The PDK used here is IHP SG13G2 with a modified .lib file: the timing, capacitance and power values were changed, while the .lef, .gds and wire RC files are unchanged. All results below are for the modified .lib, and differ from what the original PDK gives.

### config.mk
export PLATFORM = ihp-sg13g2
export DESIGN_NAME = airi5c_sba_sequencer
export DESIGN_NICKNAME = d
export VERILOG_FILES = /design/src/rtl/airi5c_sba_sequencer.sv
export SDC_FILE = /design/constraint.sdc
export NUM_CORES = 1
export LEC_CHECK = 0
export ABC_AREA = 1
export BUFFER_PORTS_ARGS = -buffer_cell sg13g2_buf_4
export CAP_MARGIN = 25
export CORE_ASPECT_RATIO = 0.5
export CORE_MARGIN = 20
export CORE_UTILIZATION = 53
export DETAILED_ROUTE_END_ITERATION = 8
export LIB_FILES = /design/modified/sg13g2_stdcell_typ_1p20V_25C.lib
export PLACE_DENSITY = 0.8
export REMOVE_ABC_BUFFERS = 1
export SYNTH_ARGS = -nofsm -noshare
export SYNTH_HDL_FRONTEND = slang
export SYNTH_SLANG_ARGS = --single-unit
### constraint.sdc
create_clock -name CLK -period 1.15 [get_ports CLK]
set_input_delay 0.115 -clock CLK [delete_from_list [all_inputs] [get_ports CLK]]
set_output_delay 0.115 -clock CLK [all_outputs]
set_load 0.02 [all_outputs]
### src/rtl/airi5c_sba_sequencer.sv
// Turns single-word host reads/writes into Debug Module SBA register sequences on DMI.
// Best case accept->rsp_valid: 7 cycles (+2 for the sbcs config write); req_ready only in IDLE, one DMI op in flight.
module airi5c_sba_sequencer #(
    parameter int POLL_MAX  = 16,
    parameter int RETRY_MAX = 8
) (
    input  logic        CLK,
    input  logic        nRESET,
    input  logic        req_valid,
    output logic        req_ready,
    input  logic        req_we,
    input  logic [31:0] req_addr,
    input  logic [31:0] req_wdata,
    output logic        rsp_valid,
    output logic [31:0] rsp_rdata,
    output logic        rsp_err,
    output logic        dmi_req_valid,
    input  logic        dmi_req_ready,
    output logic [6:0]  dmi_addr,
    output logic [31:0] dmi_wdata,
    output logic [1:0]  dmi_op,
    input  logic        dmi_rsp_valid,
    input  logic [31:0] dmi_rsp_data,
    input  logic [1:0]  dmi_rsp_op
);

    localparam logic [6:0]  A_SBCS   = 7'h38;
    localparam logic [6:0]  A_SBADDR = 7'h39;
    localparam logic [6:0]  A_SBDATA = 7'h3C;
    localparam logic [31:0] CFG_WORD = 32'h0054_7000;
    localparam logic [1:0]  OP_RD    = 2'd1;
    localparam logic [1:0]  OP_WR    = 2'd2;
    localparam int          PW       = $clog2(POLL_MAX + 1);
    localparam int          RW       = $clog2(RETRY_MAX + 1);

    typedef enum logic [2:0] {
        S_IDLE, S_CFG, S_ADDR, S_DATA, S_POLL, S_RDATA, S_CLR, S_RESP
    } state_t;

    state_t         state_q, state_d;
    logic           wait_q, wait_d;
    logic           cfg_done_q, cfg_done_d;
    logic           err_q, err_d;
    logic           we_q, we_d;
    logic [31:0]    addr_q, addr_d;
    logic [31:0]    wdata_q, wdata_d;
    logic [31:0]    rdata_q, rdata_d;
    logic [PW-1:0]  poll_q, poll_d;
    logic [RW-1:0]  retry_q, retry_d;
    logic           fail;
    logic           dmi_state;

    always_ff @(posedge CLK or negedge nRESET) begin
        if (!nRESET) begin
            state_q    <= S_IDLE;
            wait_q     <= 1'b0;
            cfg_done_q <= 1'b0;
            err_q      <= 1'b0;
            we_q       <= 1'b0;
            addr_q     <= '0;
            wdata_q    <= '0;
            rdata_q    <= '0;
            poll_q     <= '0;
            retry_q    <= '0;
        end else begin
            state_q    <= state_d;
            wait_q     <= wait_d;
            cfg_done_q <= cfg_done_d;
            err_q      <= err_d;
            we_q       <= we_d;
            addr_q     <= addr_d;
            wdata_q    <= wdata_d;
            rdata_q    <= rdata_d;
            poll_q     <= poll_d;
            retry_q    <= retry_d;
        end
    end

    assign dmi_state     = !(state_q inside {S_IDLE, S_RESP});
    assign dmi_req_valid = dmi_state && !wait_q;
    // Gated with nRESET so the host sees no ready while reset is held.
    assign req_ready     = nRESET && (state_q == S_IDLE);
    assign rsp_valid     = (state_q == S_RESP);
    assign rsp_err       = rsp_valid && err_q;
    assign rsp_rdata     = (rsp_valid && !err_q && !we_q) ? rdata_q : 32'h0;

    always_comb begin
        dmi_addr  = 7'h0;
        dmi_wdata = 32'h0;
        dmi_op    = 2'd0;
        case (state_q)
            S_CFG, S_CLR: begin dmi_addr = A_SBCS;   dmi_wdata = CFG_WORD; dmi_op = OP_WR; end
            S_ADDR:       begin dmi_addr = A_SBADDR; dmi_wdata = addr_q;   dmi_op = OP_WR; end
            S_DATA:       begin dmi_addr = A_SBDATA; dmi_wdata = wdata_q;  dmi_op = OP_WR; end
            S_POLL:       begin dmi_addr = A_SBCS;   dmi_op = OP_RD; end
            S_RDATA:      begin dmi_addr = A_SBDATA; dmi_op = OP_RD; end
            default: ;
        endcase
    end

    always_comb begin
        state_d    = state_q;
        wait_d     = wait_q;
        cfg_done_d = cfg_done_q;
        err_d      = err_q;
        we_d       = we_q;
        addr_d     = addr_q;
        wdata_d    = wdata_q;
        rdata_d    = rdata_q;
        poll_d     = poll_q;
        retry_d    = retry_q;
        fail       = 1'b0;

        case (state_q)
            S_IDLE: begin
                if (req_valid) begin
                    we_d    = req_we;
                    addr_d  = {req_addr[31:2], 2'b00};
                    wdata_d = req_wdata;
                    rdata_d = '0;
                    err_d   = 1'b0;
                    poll_d  = '0;
                    retry_d = '0;
                    wait_d  = 1'b0;
                    state_d = cfg_done_q ? S_ADDR : S_CFG;
                end
            end
            S_RESP: state_d = S_IDLE;
            default: begin
                if (!wait_q) begin
                    if (dmi_req_ready) wait_d = 1'b1;
                end else if (dmi_rsp_valid) begin
                    wait_d  = 1'b0;
                    retry_d = '0;
                    if (dmi_rsp_op == 2'd3) begin
                        // Busy answer: same state re-issues the identical op.
                        if (retry_q < RW'(RETRY_MAX)) retry_d = retry_q + RW'(1);
                        else                          fail    = 1'b1;
                    end else if (dmi_rsp_op != 2'd0) begin
                        fail = 1'b1;
                    end else begin
                        case (state_q)
                            S_CFG: begin
                                cfg_done_d = 1'b1;
                                state_d    = S_ADDR;
                            end
                            S_ADDR: state_d = we_q ? S_DATA : S_POLL;
                            S_DATA: state_d = S_POLL;
                            S_POLL: begin
                                if (dmi_rsp_data[22] || (dmi_rsp_data[14:12] != 3'd0)) begin
                                    fail = 1'b1;
                                end else if (dmi_rsp_data[21]) begin
                                    if (poll_q + PW'(1) == PW'(POLL_MAX)) fail   = 1'b1;
                                    else                                  poll_d = poll_q + PW'(1);
                                end else begin
                                    state_d = we_q ? S_RESP : S_RDATA;
                                end
                            end
                            S_RDATA: begin
                                rdata_d = dmi_rsp_data;
                                state_d = S_RESP;
                            end
                            default: state_d = S_RESP;
                        endcase
                    end
                end
            end
        endcase

        // A failure inside the recovery write itself reports instead of looping.
        if (fail) begin
            err_d      = 1'b1;
            cfg_done_d = 1'b0;
            retry_d    = '0;
            wait_d     = 1'b0;
            state_d    = (state_q == S_CLR) ? S_RESP : S_CLR;
        end
    end

endmodule
### ihp-sg13g2_excerpts/config.mk
# From ihp-sg13g2/config.mk (excerpt)
# A value set with ?= is a default, which the design's own settings replace.
export DONT_USE_CELLS += \
sg13g2_lgcp_1 \
sg13g2_sighold \
sg13g2_slgcp_1 \
sg13g2_dfrbp_2
export IO_PLACER_V ?= Metal2
export IO_PLACER_H ?= Metal3
export MIN_ROUTING_LAYER    ?= Metal2
export MAX_ROUTING_LAYER    ?= Metal5
### ihp-sg13g2_excerpts/tech.lef
# From ihp-sg13g2/lef/sg13g2_tech.lef (excerpt)
LAYER Metal2
  TYPE ROUTING ;
  DIRECTION VERTICAL ;
  PITCH 0.48 ;
  WIDTH 0.20 ;
END Metal2
LAYER Metal3
  TYPE ROUTING ;
  DIRECTION HORIZONTAL ;
  PITCH 0.42 ;
  WIDTH 0.20 ;
END Metal3
LAYER Metal4
  TYPE ROUTING ;
  DIRECTION VERTICAL ;
  PITCH 0.48 ;
  WIDTH 0.20 ;
END Metal4
LAYER Metal5
  TYPE ROUTING ;
  DIRECTION HORIZONTAL ;
  PITCH 0.42 ;
  WIDTH 0.20 ;
END Metal5
# From ihp-sg13g2/lef/sg13g2_stdcell.lef (excerpt)
SITE CoreSite
  CLASS CORE ;
  SIZE 0.48 BY 3.78 ;
END CoreSite
### ihp-sg13g2_excerpts/setRC.tcl
# From ihp-sg13g2/setRC.tcl (excerpt)
# kohm/um and pF/um, for estimates until the routed wires are extracted.
set_layer_rc -layer Metal2 -resistance 2.53519E-03 -capacitance 1.69121E-04
set_layer_rc -layer Metal3 -resistance 1.54329E-03 -capacitance 1.82832E-04
set_layer_rc -layer Metal4 -resistance 6.31424E-04 -capacitance 1.66454E-04
set_layer_rc -layer Metal5 -resistance 6.84051E-04 -capacitance 8.57431E-05
set_wire_rc -signal -resistance 2.07259E-03 -capacitance 1.73072E-04
set_wire_rc -clock -resistance 2.48603E-03 -capacitance 1.44812E-04
### ihp-sg13g2_excerpts/modified/cells.lib
/* modified .lib: these are not the original PDK's values */
/* Excerpt of the modified library that the flow read. It holds, for a selection of cell families,
   the type with the most instances after synthesis. It also covers part of the worst setup path
   after layout. Some of that path's arcs have their delay table, with only the index points near
   the path's slews and loads. Further tables are examples, with their first few index points only.
   Other cells, attributes and tables are omitted. */
/* /design/modified/sg13g2_stdcell_typ_1p20V_25C.lib (modified) */
library (sg13g2_stdcell_typ_1p20V_25C) {
  delay_model : table_lookup;
  capacitive_load_unit (1,pf);
  leakage_power_unit : "1pW";
  time_unit : "1ns";
  voltage_unit : "1V";
  input_threshold_pct_fall : 50;
  input_threshold_pct_rise : 50;
  nom_voltage : 1.2;
  output_threshold_pct_fall : 50;
  output_threshold_pct_rise : 50;
  slew_lower_threshold_pct_fall : 20;
  slew_lower_threshold_pct_rise : 20;
  slew_upper_threshold_pct_fall : 80;
  slew_upper_threshold_pct_rise : 80;
  power_lut_template (POWER_7x7ds1) {
    variable_1 : input_transition_time;
    variable_2 : total_output_net_capacitance;
  }
  lu_table_template (TIMING_DELAY_7x7ds1) {
    variable_1 : input_net_transition;
    variable_2 : total_output_net_capacitance;
  }
  power_lut_template (passive_POWER_7x1ds1) {
    variable_1 : input_transition_time;
  }
  cell (sg13g2_a21oi_1) {
    area : 9.072;
    cell_leakage_power : 131.649;
    pin (Y) {
      direction : "output";
      function : "!((A1*A2)+B1)";
      timing () {
        related_pin : "A1";
        timing_sense : negative_unate;
        timing_type : combinational;
        cell_rise (TIMING_DELAY_7x7ds1) {
          index_1 ("0.0186, 0.0966, 0.174");
          index_2 ("0.001, 0.0234");
          values ( \
            "0.0422192, 0.160833", \
            "0.065383, 0.190046", \
            "0.0780629, 0.214607" \
          );
        }
      }
    }
    pin (A1) {
      direction : "input";
      capacitance : 0.0030742;
      rise_capacitance : 0.00304564;
      fall_capacitance : 0.00310276;
    }
    pin (A2) {
      direction : "input";
      capacitance : 0.00311048;
      rise_capacitance : 0.00315774;
      fall_capacitance : 0.00306322;
    }
    pin (B1) {
      direction : "input";
      capacitance : 0.00293586;
      rise_capacitance : 0.00300778;
      fall_capacitance : 0.00286395;
    }
  }
  cell (sg13g2_buf_4) {
    area : 14.5152;
    cell_leakage_power : 732.058;
    pin (X) {
      direction : "output";
      function : "A";
    }
    pin (A) {
      direction : "input";
      capacitance : 0.00362811;
      rise_capacitance : 0.00378202;
      fall_capacitance : 0.00347421;
    }
  }
  cell (sg13g2_buf_8) {
    area : 23.5872;
    pin (X) {
      direction : "output";
      function : "A";
      timing () {
        related_pin : "A";
        timing_sense : positive_unate;
        timing_type : combinational;
        cell_fall (TIMING_DELAY_7x7ds1) {
          index_1 ("0.0966, 0.174, 0.3294");
          index_2 ("0.001, 0.1872, 0.312");
          values ( \
            "0.10621, 0.176968, 0.214893", \
            "0.132433, 0.205485, 0.243426", \
            "0.170314, 0.248548, 0.286552" \
          );
        }
      }
    }
    pin (A) {
      direction : "input";
      capacitance : 0.00839446;
      rise_capacitance : 0.00853467;
      fall_capacitance : 0.00825427;
    }
  }
  cell (sg13g2_dfrbpq_1) {
    area : 48.9888;
    cell_leakage_power : 1056.77;
    pin (Q) {
      direction : "output";
      function : "IQ";
    }
    pin (CLK) {
      direction : "input";
      capacitance : 0.00213265;
      rise_capacitance : 0.0022864;
      fall_capacitance : 0.00195328;
      internal_power () {
        rise_power (passive_POWER_7x1ds1) {
          index_1 ("0.0186, 0.0966");
          values ( \
            "0.0177853, 0.0171634" \
          );
        }
      }
    }
    pin (D) {
      direction : "input";
      capacitance : 0.00109311;
      rise_capacitance : 0.00108534;
      fall_capacitance : 0.00110088;
    }
    pin (RESET_B) {
      direction : "input";
      capacitance : 0.00391673;
      rise_capacitance : 0.00392437;
      fall_capacitance : 0.00391035;
    }
    ff (IQ,IQN) {
      clear : "RESET_B'";
      clocked_on : "CLK";
      next_state : "D";
    }
  }
  cell (sg13g2_dfrbpq_2) {
    area : 50.8032;
    pin (Q) {
      direction : "output";
      function : "IQ";
      timing () {
        related_pin : "CLK";
        timing_sense : non_unate;
        timing_type : rising_edge;
        cell_rise (TIMING_DELAY_7x7ds1) {
          index_1 ("0.0186, 0.0966");
          index_2 ("0.001, 0.0468, 0.078");
          values ( \
            "0.172503, 0.246422, 0.291288", \
            "0.211179, 0.285089, 0.32992" \
          );
        }
      }
    }
    pin (CLK) {
      direction : "input";
      capacitance : 0.00213988;
      rise_capacitance : 0.00229388;
      fall_capacitance : 0.0019602;
    }
    pin (D) {
      direction : "input";
      capacitance : 0.00109593;
      rise_capacitance : 0.00108826;
      fall_capacitance : 0.00110359;
    }
    pin (RESET_B) {
      direction : "input";
      capacitance : 0.00395065;
      rise_capacitance : 0.00395863;
      fall_capacitance : 0.00394401;
    }
    ff (IQ,IQN) {
      clear : "RESET_B'";
      clocked_on : "CLK";
      next_state : "D";
    }
  }
  cell (sg13g2_inv_1) {
    area : 5.4432;
    cell_leakage_power : 63.0032;
    pin (Y) {
      direction : "output";
      function : "!(A)";
    }
    pin (A) {
      direction : "input";
      capacitance : 0.00255203;
      rise_capacitance : 0.00259809;
      fall_capacitance : 0.00250598;
    }
  }
  cell (sg13g2_inv_2) {
    area : 7.2576;
    pin (Y) {
      direction : "output";
      function : "!(A)";
      timing () {
        related_pin : "A";
        timing_sense : negative_unate;
        timing_type : combinational;
        cell_rise (TIMING_DELAY_7x7ds1) {
          index_1 ("0.0186, 0.0966, 0.174");
          index_2 ("0.001, 0.0468");
          values ( \
            "0.0184183, 0.0868312", \
            "0.0346734, 0.130517", \
            "0.0425663, 0.164908" \
          );
        }
      }
    }
    pin (A) {
      direction : "input";
      capacitance : 0.00505064;
      rise_capacitance : 0.005141;
      fall_capacitance : 0.00496028;
    }
  }
  cell (sg13g2_mux2_1) {
    area : 18.144;
    cell_leakage_power : 263.583;
    pin (X) {
      direction : "output";
      function : "(!S*A0)+(S*A1)";
      timing () {
        related_pin : "A0";
        timing_sense : positive_unate;
        timing_type : combinational;
        cell_rise (TIMING_DELAY_7x7ds1) {
          index_1 ("0.0186, 0.0966");
          index_2 ("0.001, 0.0234");
          values ( \
            "0.0606548, 0.114873", \
            "0.08792, 0.142394" \
          );
        }
      }
      internal_power () {
        related_pin : "S";
        rise_power (POWER_7x7ds1) {
          index_1 ("0.0186, 0.0966, 0.174");
          index_2 ("0.001, 0.0234");
          values ( \
            "0.012889, 0.0134295", \
            "0.0127593, 0.0132724", \
            "0.012715, 0.0131275" \
          );
        }
      }
    }
    pin (A0) {
      direction : "input";
      capacitance : 0.00239127;
      rise_capacitance : 0.00242779;
      fall_capacitance : 0.00235475;
    }
    pin (A1) {
      direction : "input";
      capacitance : 0.00248076;
      rise_capacitance : 0.00251713;
      fall_capacitance : 0.0024444;
    }
    pin (S) {
      direction : "input";
      capacitance : 0.00434327;
      rise_capacitance : 0.00438307;
      fall_capacitance : 0.00430347;
    }
  }
  cell (sg13g2_nand2_1) {
    area : 7.2576;
    cell_leakage_power : 83.683;
    pin (Y) {
      direction : "output";
      function : "!(A*B)";
      internal_power () {
        related_pin : "B";
        rise_power (POWER_7x7ds1) {
          index_1 ("0.0186, 0.0966");
          index_2 ("0.001, 0.0234");
          values ( \
            "0.0020716, 0.00222829", \
            "0.00190959, 0.00208372" \
          );
        }
      }
    }
    pin (A) {
      direction : "input";
      capacitance : 0.0023376;
      rise_capacitance : 0.00237139;
      fall_capacitance : 0.00230382;
    }
    pin (B) {
      direction : "input";
      capacitance : 0.00241228;
      rise_capacitance : 0.00250778;
      fall_capacitance : 0.00231676;
    }
  }
  cell (sg13g2_nand3_1) {
    area : 9.072;
    pin (Y) {
      direction : "output";
      function : "!(A*B*C)";
      timing () {
        related_pin : "A";
        timing_sense : negative_unate;
        timing_type : combinational;
        cell_fall (TIMING_DELAY_7x7ds1) {
          index_1 ("0.0186, 0.0966");
          index_2 ("0.001, 0.0234");
          values ( \
            "0.0329472, 0.135182", \
            "0.0520654, 0.162811" \
          );
        }
      }
      timing () {
        related_pin : "C";
        timing_sense : negative_unate;
        timing_type : combinational;
        cell_fall (TIMING_DELAY_7x7ds1) {
          index_1 ("0.0966, 0.174");
          index_2 ("0.001, 0.0234");
          values ( \
            "0.0621697, 0.167822", \
            "0.0749168, 0.187637" \
          );
        }
      }
    }
    pin (A) {
      direction : "input";
      capacitance : 0.00233261;
      rise_capacitance : 0.00236175;
      fall_capacitance : 0.00230348;
    }
    pin (B) {
      direction : "input";
      capacitance : 0.00243769;
      rise_capacitance : 0.00252308;
      fall_capacitance : 0.0023523;
    }
    pin (C) {
      direction : "input";
      capacitance : 0.00241313;
      rise_capacitance : 0.0025112;
      fall_capacitance : 0.00231505;
    }
  }
  cell (sg13g2_nor2_1) {
    area : 7.2576;
    cell_leakage_power : 116.093;
    pin (Y) {
      direction : "output";
      function : "!(A+B)";
    }
    pin (A) {
      direction : "input";
      capacitance : 0.00252376;
      rise_capacitance : 0.00250011;
      fall_capacitance : 0.00254742;
    }
    pin (B) {
      direction : "input";
      capacitance : 0.00242282;
      rise_capacitance : 0.002484;
      fall_capacitance : 0.00236163;
    }
  }
  cell (sg13g2_nor2b_2) {
    area : 12.7008;
    pin (Y) {
      direction : "output";
      function : "!(A+!B_N)";
      timing () {
        related_pin : "A";
        timing_sense : negative_unate;
        timing_type : combinational;
        cell_rise (TIMING_DELAY_7x7ds1) {
          index_1 ("0.0186, 0.0966");
          index_2 ("0.001, 0.0468");
          values ( \
            "0.0181259, 0.0984816", \
            "0.0302701, 0.119323" \
          );
        }
      }
    }
    pin (A) {
      direction : "input";
      capacitance : 0.00470747;
      rise_capacitance : 0.00483722;
      fall_capacitance : 0.00457772;
    }
    pin (B_N) {
      direction : "input";
      capacitance : 0.00222479;
      rise_capacitance : 0.00226177;
      fall_capacitance : 0.00218781;
    }
  }
  cell (sg13g2_o21ai_1) {
    area : 9.072;
    cell_leakage_power : 146.902;
    pin (Y) {
      direction : "output";
      function : "!((A1+A2)*B1)";
      timing () {
        related_pin : "A1";
        timing_sense : negative_unate;
        timing_type : combinational;
        cell_rise (TIMING_DELAY_7x7ds1) {
          index_1 ("0.0186, 0.0966, 0.174");
          index_2 ("0.001, 0.0234");
          values ( \
            "0.0501311, 0.16772", \
            "0.0715112, 0.192024", \
            "0.085413, 0.212824" \
          );
        }
      }
    }
    pin (A1) {
      direction : "input";
      capacitance : 0.00310183;
      rise_capacitance : 0.00318705;
      fall_capacitance : 0.00301661;
    }
    pin (A2) {
      direction : "input";
      capacitance : 0.00307335;
      rise_capacitance : 0.00324534;
      fall_capacitance : 0.00290137;
    }
    pin (B1) {
      direction : "input";
      capacitance : 0.00295286;
      rise_capacitance : 0.00303565;
      fall_capacitance : 0.00287007;
    }
  }
  cell (sg13g2_tielo) {
    area : 7.2576;
    cell_leakage_power : 118.588;
    pin (L_LO) {
      direction : "output";
      function : "0";
    }
  }
  cell (sg13g2_xor2_1) {
    area : 14.5152;
    cell_leakage_power : 304.948;
    pin (X) {
      direction : "output";
      function : "(A^B)";
      timing () {
        related_pin : "A";
        timing_sense : non_unate;
        timing_type : combinational;
        cell_rise (TIMING_DELAY_7x7ds1) {
          index_1 ("0.0186, 0.0966");
          index_2 ("0.001, 0.0234, 0.039");
          values ( \
            "0.0516791, 0.167787, 0.247309", \
            "0.0768588, 0.196915, 0.276696" \
          );
        }
      }
    }
    pin (A) {
      direction : "input";
      capacitance : 0.00626234;
      rise_capacitance : 0.00633688;
      fall_capacitance : 0.0061878;
    }
    pin (B) {
      direction : "input";
      capacitance : 0.00559781;
      rise_capacitance : 0.00568628;
      fall_capacitance : 0.00550935;
    }
  }
}
(results with the modified .lib)
### The excerpt's cells in the synthesized netlist

Instances and area:

| library cell | count | total area (um^2) |
|---|---|---|
| nand2_1 | 123 | 892.7 |
| dfrbpq_1 | 110 | 5388.8 |
| nor2_1 | 73 | 529.8 |
| o21ai_1 | 58 | 526.2 |
| inv_1 | 46 | 250.4 |
| mux2_1 | 38 | 689.5 |
| a21oi_1 | 32 | 290.3 |
| nand3_1 | 13 | 117.9 |
| buf_4 | 11 | 159.7 |
| buf_8 | 10 | 235.9 |
| inv_2 | 4 | 29.0 |
| xor2_1 | 1 | 14.5 |
| tielo | 1 | 7.3 |
| types not in the excerpt (12) | 81 | 785.6 |
| all cells | 601 | 9917.5 |

### Worst setup path after layout, arc by arc

With extracted wires. A load is pins plus wire; the timer also models wire resistance, so a delay can differ from the table's value at that load.

| launch | value |
|---|---|
| kind | register -> output |
| clock arrival at the launching flip-flop | 0.3138 ns |

Arc by arc:

| library cell | arc | edge in and out | wire delay to the input (ns) | input transition (ns) | fanout | output load (pF) | arc delay (ns) |
|---|---|---|---|---|---|---|---|
| dfrbpq_2 | CLK to Q | rise to rise | 0.0000 | 0.0334 | 6 | 0.0428 | 0.2463 |
| nand3_1 | C to Y | rise to fall | 0.0013 | 0.0997 | 2 | 0.0162 | 0.1346 |
| inv_2 | A to Y | fall to rise | 0.0002 | 0.1187 | 2 | 0.0072 | 0.0508 |
| nand3_1 | A to Y | rise to fall | 0.0000 | 0.0398 | 1 | 0.0148 | 0.1025 |
| buf_8 | A to X | fall to fall | 0.0003 | 0.1084 | 8 | 0.1123 | 0.1506 |
| buf_16 | A to X | fall to fall | 0.0012 | 0.0631 | 8 | 0.0592 | 0.0998 |
| nor2b_2 | A to Y | fall to rise | 0.0022 | 0.0295 | 1 | 0.0188 | 0.0512 |
| buf_8 | A to X | rise to rise | 0.0005 | 0.0547 | 1 | 0.0304 | 0.0898 |

| end of the path | value |
|---|---|
| data arrival time | 1.2463 ns |
| required time | 1.0350 ns |
| slack | -0.2113 ns |

(results with the modified .lib)
==> out/metrics.cfg <==
[pwr]
p_sw_mw=4.48
ir_worst_vdd_mv=37.9
p_comb_share_pct=27.5
seqPwrFrac_pct=56.5
p_per_area_nw_per_um2=1370
clockPowerShare_pct=15.9
p_int_mw=18.0
p_leak_nw=619
sw_frac_of_total_pct=20.0

[cts]
clk_latency_ps=320
cts_buffers=17
cts_tree=done
htree_num_levels=4
path_clk_slew_ps=30
clock_path_buffers=2
cts.sinks=110
cts.root.buffer_cell=buf_8

[worst_setup_path]
cp_top_family=buffers and inverters
cp_cell_sequence=nand3_1 > inv_2 > nand3_1 > buf_8 > buf_16 > nor2b_2 > buf_8
slowest_stage=dfrbpq_2
r2r_slack_ps=-110
end_kind=output port
crit_type=flop to output port
r2r_cells=9
worst-path-buf-inv=4
crit_arrival_ps=1250
path_max_fanout=8
worstPathRequired_ps=1030
cp.depth=7
cp-startpoint=state_q[0]
reg2reg_to=retry_q[2]
crit_end=rsp_rdata[20]
reg2reg_from=state_q[0]
max_stage_delay_ps=250
critical_path.startpoint_type=flop

[global_route]
grt-busiest-layer=Metal2
grt_pass1_vias=5887
grt_util_all_layers_pct=12.6
grtUsagemetal4_pct=1.69
grt_antenna_before_repair=0
grt_pass1_wl_um=45400
overflow=0
metal3_usage_pct=15.2
grtUsagemetal2_pct=36.9
grt_max_degree=17

[sta]
setup_viol=105
period_share_pct=118
drv_slew=0
final.min_clock_period_ps=1360
rsz0062_at_grt=yes
hold_viol=0
finalWorstSetupSlack_ps=-211
relSlewSlack_pct=90.3
finalClockSkew_ps=4.17
tightest_slew_ps=242
fmax_ghz=0.735
drv_fanout=1

[cells_and_area]
nNetsFinal=1073
fin_util_pct=93.8
fin_area_sq_um=16400
n_antenna_cell=0
drive_gt1_share_pct=32.7
fillCellCount=284
area_growth_pct=65.6

[logic_synthesis]
ys_top_cells_by_count=123 x nand2_1, 110 x dfrbpq_1, 73 x nor2_1
ys_seq_area_share_pct=54.3
synth_seq_cells=110
synth_top_cell_by_area=dfrbpq_1
synth_most_common_cell=nand2_1
synth.distinct_cells=25
syn-cell-area_sq_um=9920
synth_top_area_share_pct=54.3
synth_area_leaders=dfrbpq_1 54%, nand2_1 9.0%, mux2_1 7.0%, nor2_1 5.3%, o21ai_1 5.3%
syn_inst=601
synth.avg_cell_area_sq_um=16.5
synthFlopType=dfrbpq_1
yosysWarnings=1

[outcome]
status=finished, violations left
violations=fanout limit, setup timing

[route]
num_vias=6664
wire_per_inst_um=39.3
wl_um=38000
wl_metal3_um=12800
detail_route.drc_violations=0
wl_metal2_um=19600
viasPerCell=6.88
drt-pass1-iter-count=5
ant_nets=0
drtIter0Drc=873
wl_metal4_um=5660

[hold_path]
hp-class=input pin to flop

[placed_design]
portBuffers=176
placed_area_sq_um=12600
gp_congestion=0.548
post-dp-hpwl_um=17400

[floorplan]
core_sq_um=17500
die-height_um=137
die_area_sq_um=31900
tap_cells=0
die_x_um=233
fp-row-count=24
io_pins=181
initial_core_util_pct=56.7

[flow_run]
max_cap_violations=0

==> per-stage QoR <==
step / std cells / worst slack [ps] / TNS [ps] / total power, mW / hold slack, ps
after floorplan: 564 / -500 / -31360 / 14.8 / 201
after global placement: 816 / 92.4 / 0 / 16.5 / 244
after detailed placement: 816 / 55.5 / 0 / 16.6 / 242
after CTS: 949 / -71.4 / -2420 / 21.0 / 21.6
after global routing: 969 / -254 / -17350 / 22.9 / 49.1
final: 969 / -211 / -11840 / 22.5 / 69.0
==> tightest hold or removal path, stage by stage <==
cell     delay (ps)
buf_4            60
nand2_1          40
nor2b_1          30
nand2_1          30
a21oi_1          60
==> power groups by stage <==
stage	Clock, mW	Sequential [mW]	Combinational (mW)
after floorplan	0	12.3	2.46
after CTS	3.48	12.5	5.06
final	3.58	12.7	6.19
after detailed placement	0	12.5	4.08
after global placement	0	12.5	3.99
after global routing	3.69	12.8	6.44
==> cell usage in the layout (no fill, tap or decap), drive strengths merged <==
| master | n |
|---|---|
| mux2 | 38 |
| tielo | 2 |
| inv | 50 |
| xor2 | 1 |
| nor2b | 43 |
| a21oi | 33 |
| nor2 | 74 |
| nand2b | 1 |
| nor3 | 13 |
| buf | 308 |
| nand3b | 1 |
| dfrbpq | 110 |
| o21ai | 58 |
| nor4 | 1 |
| nand2 | 126 |
| dlygate4sd3 | 97 |
| nand3 | 13 |
==> per-layer routing <==
layer   vias to the layer above  part of all wire [%]
Metal3                      644                    34
Metal1                     2735                     -
Metal4                        6                    15
Metal5                        -                 0.021
Metal2                     3279                    52
==> cell type report <==
type	count	area [sq um]	area share (%)
repair buffers	386	6070	37.0
flip-flops and latches	110	5390	32.9
multi-input cells	402	3860	23.5
clock buffers	19	764	4.65
inverters	50	312	1.90
tie cells	2	14.5	0.0884
==> cell families (layout without fill, tap and decap cells) <==
group / Yosys count / count (layout) / share of synthesized area [%]
muxes: 38 / 38 / 6.95
AOI/OAI and AO/OA: 91 / 91 / 8.38
DFF: 110 / 110 / 54.3
xor gates and xnor gates: 1 / 1 / 0.146
and+or+nand+nor: 272 / 272 / 21.6
other: 1 / 2 / 0.0732
buffers and inverters: 88 / 455 / 8.54
==> state kept, by name, indices dropped and copies added, names as in the netlist <==
register and cells:
wdata_q 32, wait_q 1, we_q 1, retry_q 4, err_q 1, rdata_q 32
cfg_done_q 1, poll_q 5, addr_q 30, state_q 3
==> timing repair <==
action,CTS,global route
pin swaps,5,10
setup endpoints to repair,67,160
endpoints found under the hold margin,97,0
resized for setup,125,55
hold buffers,97,0
setup buffers,17,20
==> worst min path at each step <==
stage / startpoint / end / slack, ps / depth (start not counted)
global placement: poll_q[4] / poll_q[4] / 240 / 1
finish: dmi_rsp_valid / cfg_done_q / 70 / 5
floorplan: req_addr[10] / addr_q[10] / 200 / 2
CTS: dmi_rsp_op[0] / retry_q[0] / 20 / 5
detailed placement: poll_q[4] / poll_q[4] / 240 / 1
global route: dmi_rsp_valid / cfg_done_q / 50 / 5
(Power assumes the default switching activity.)
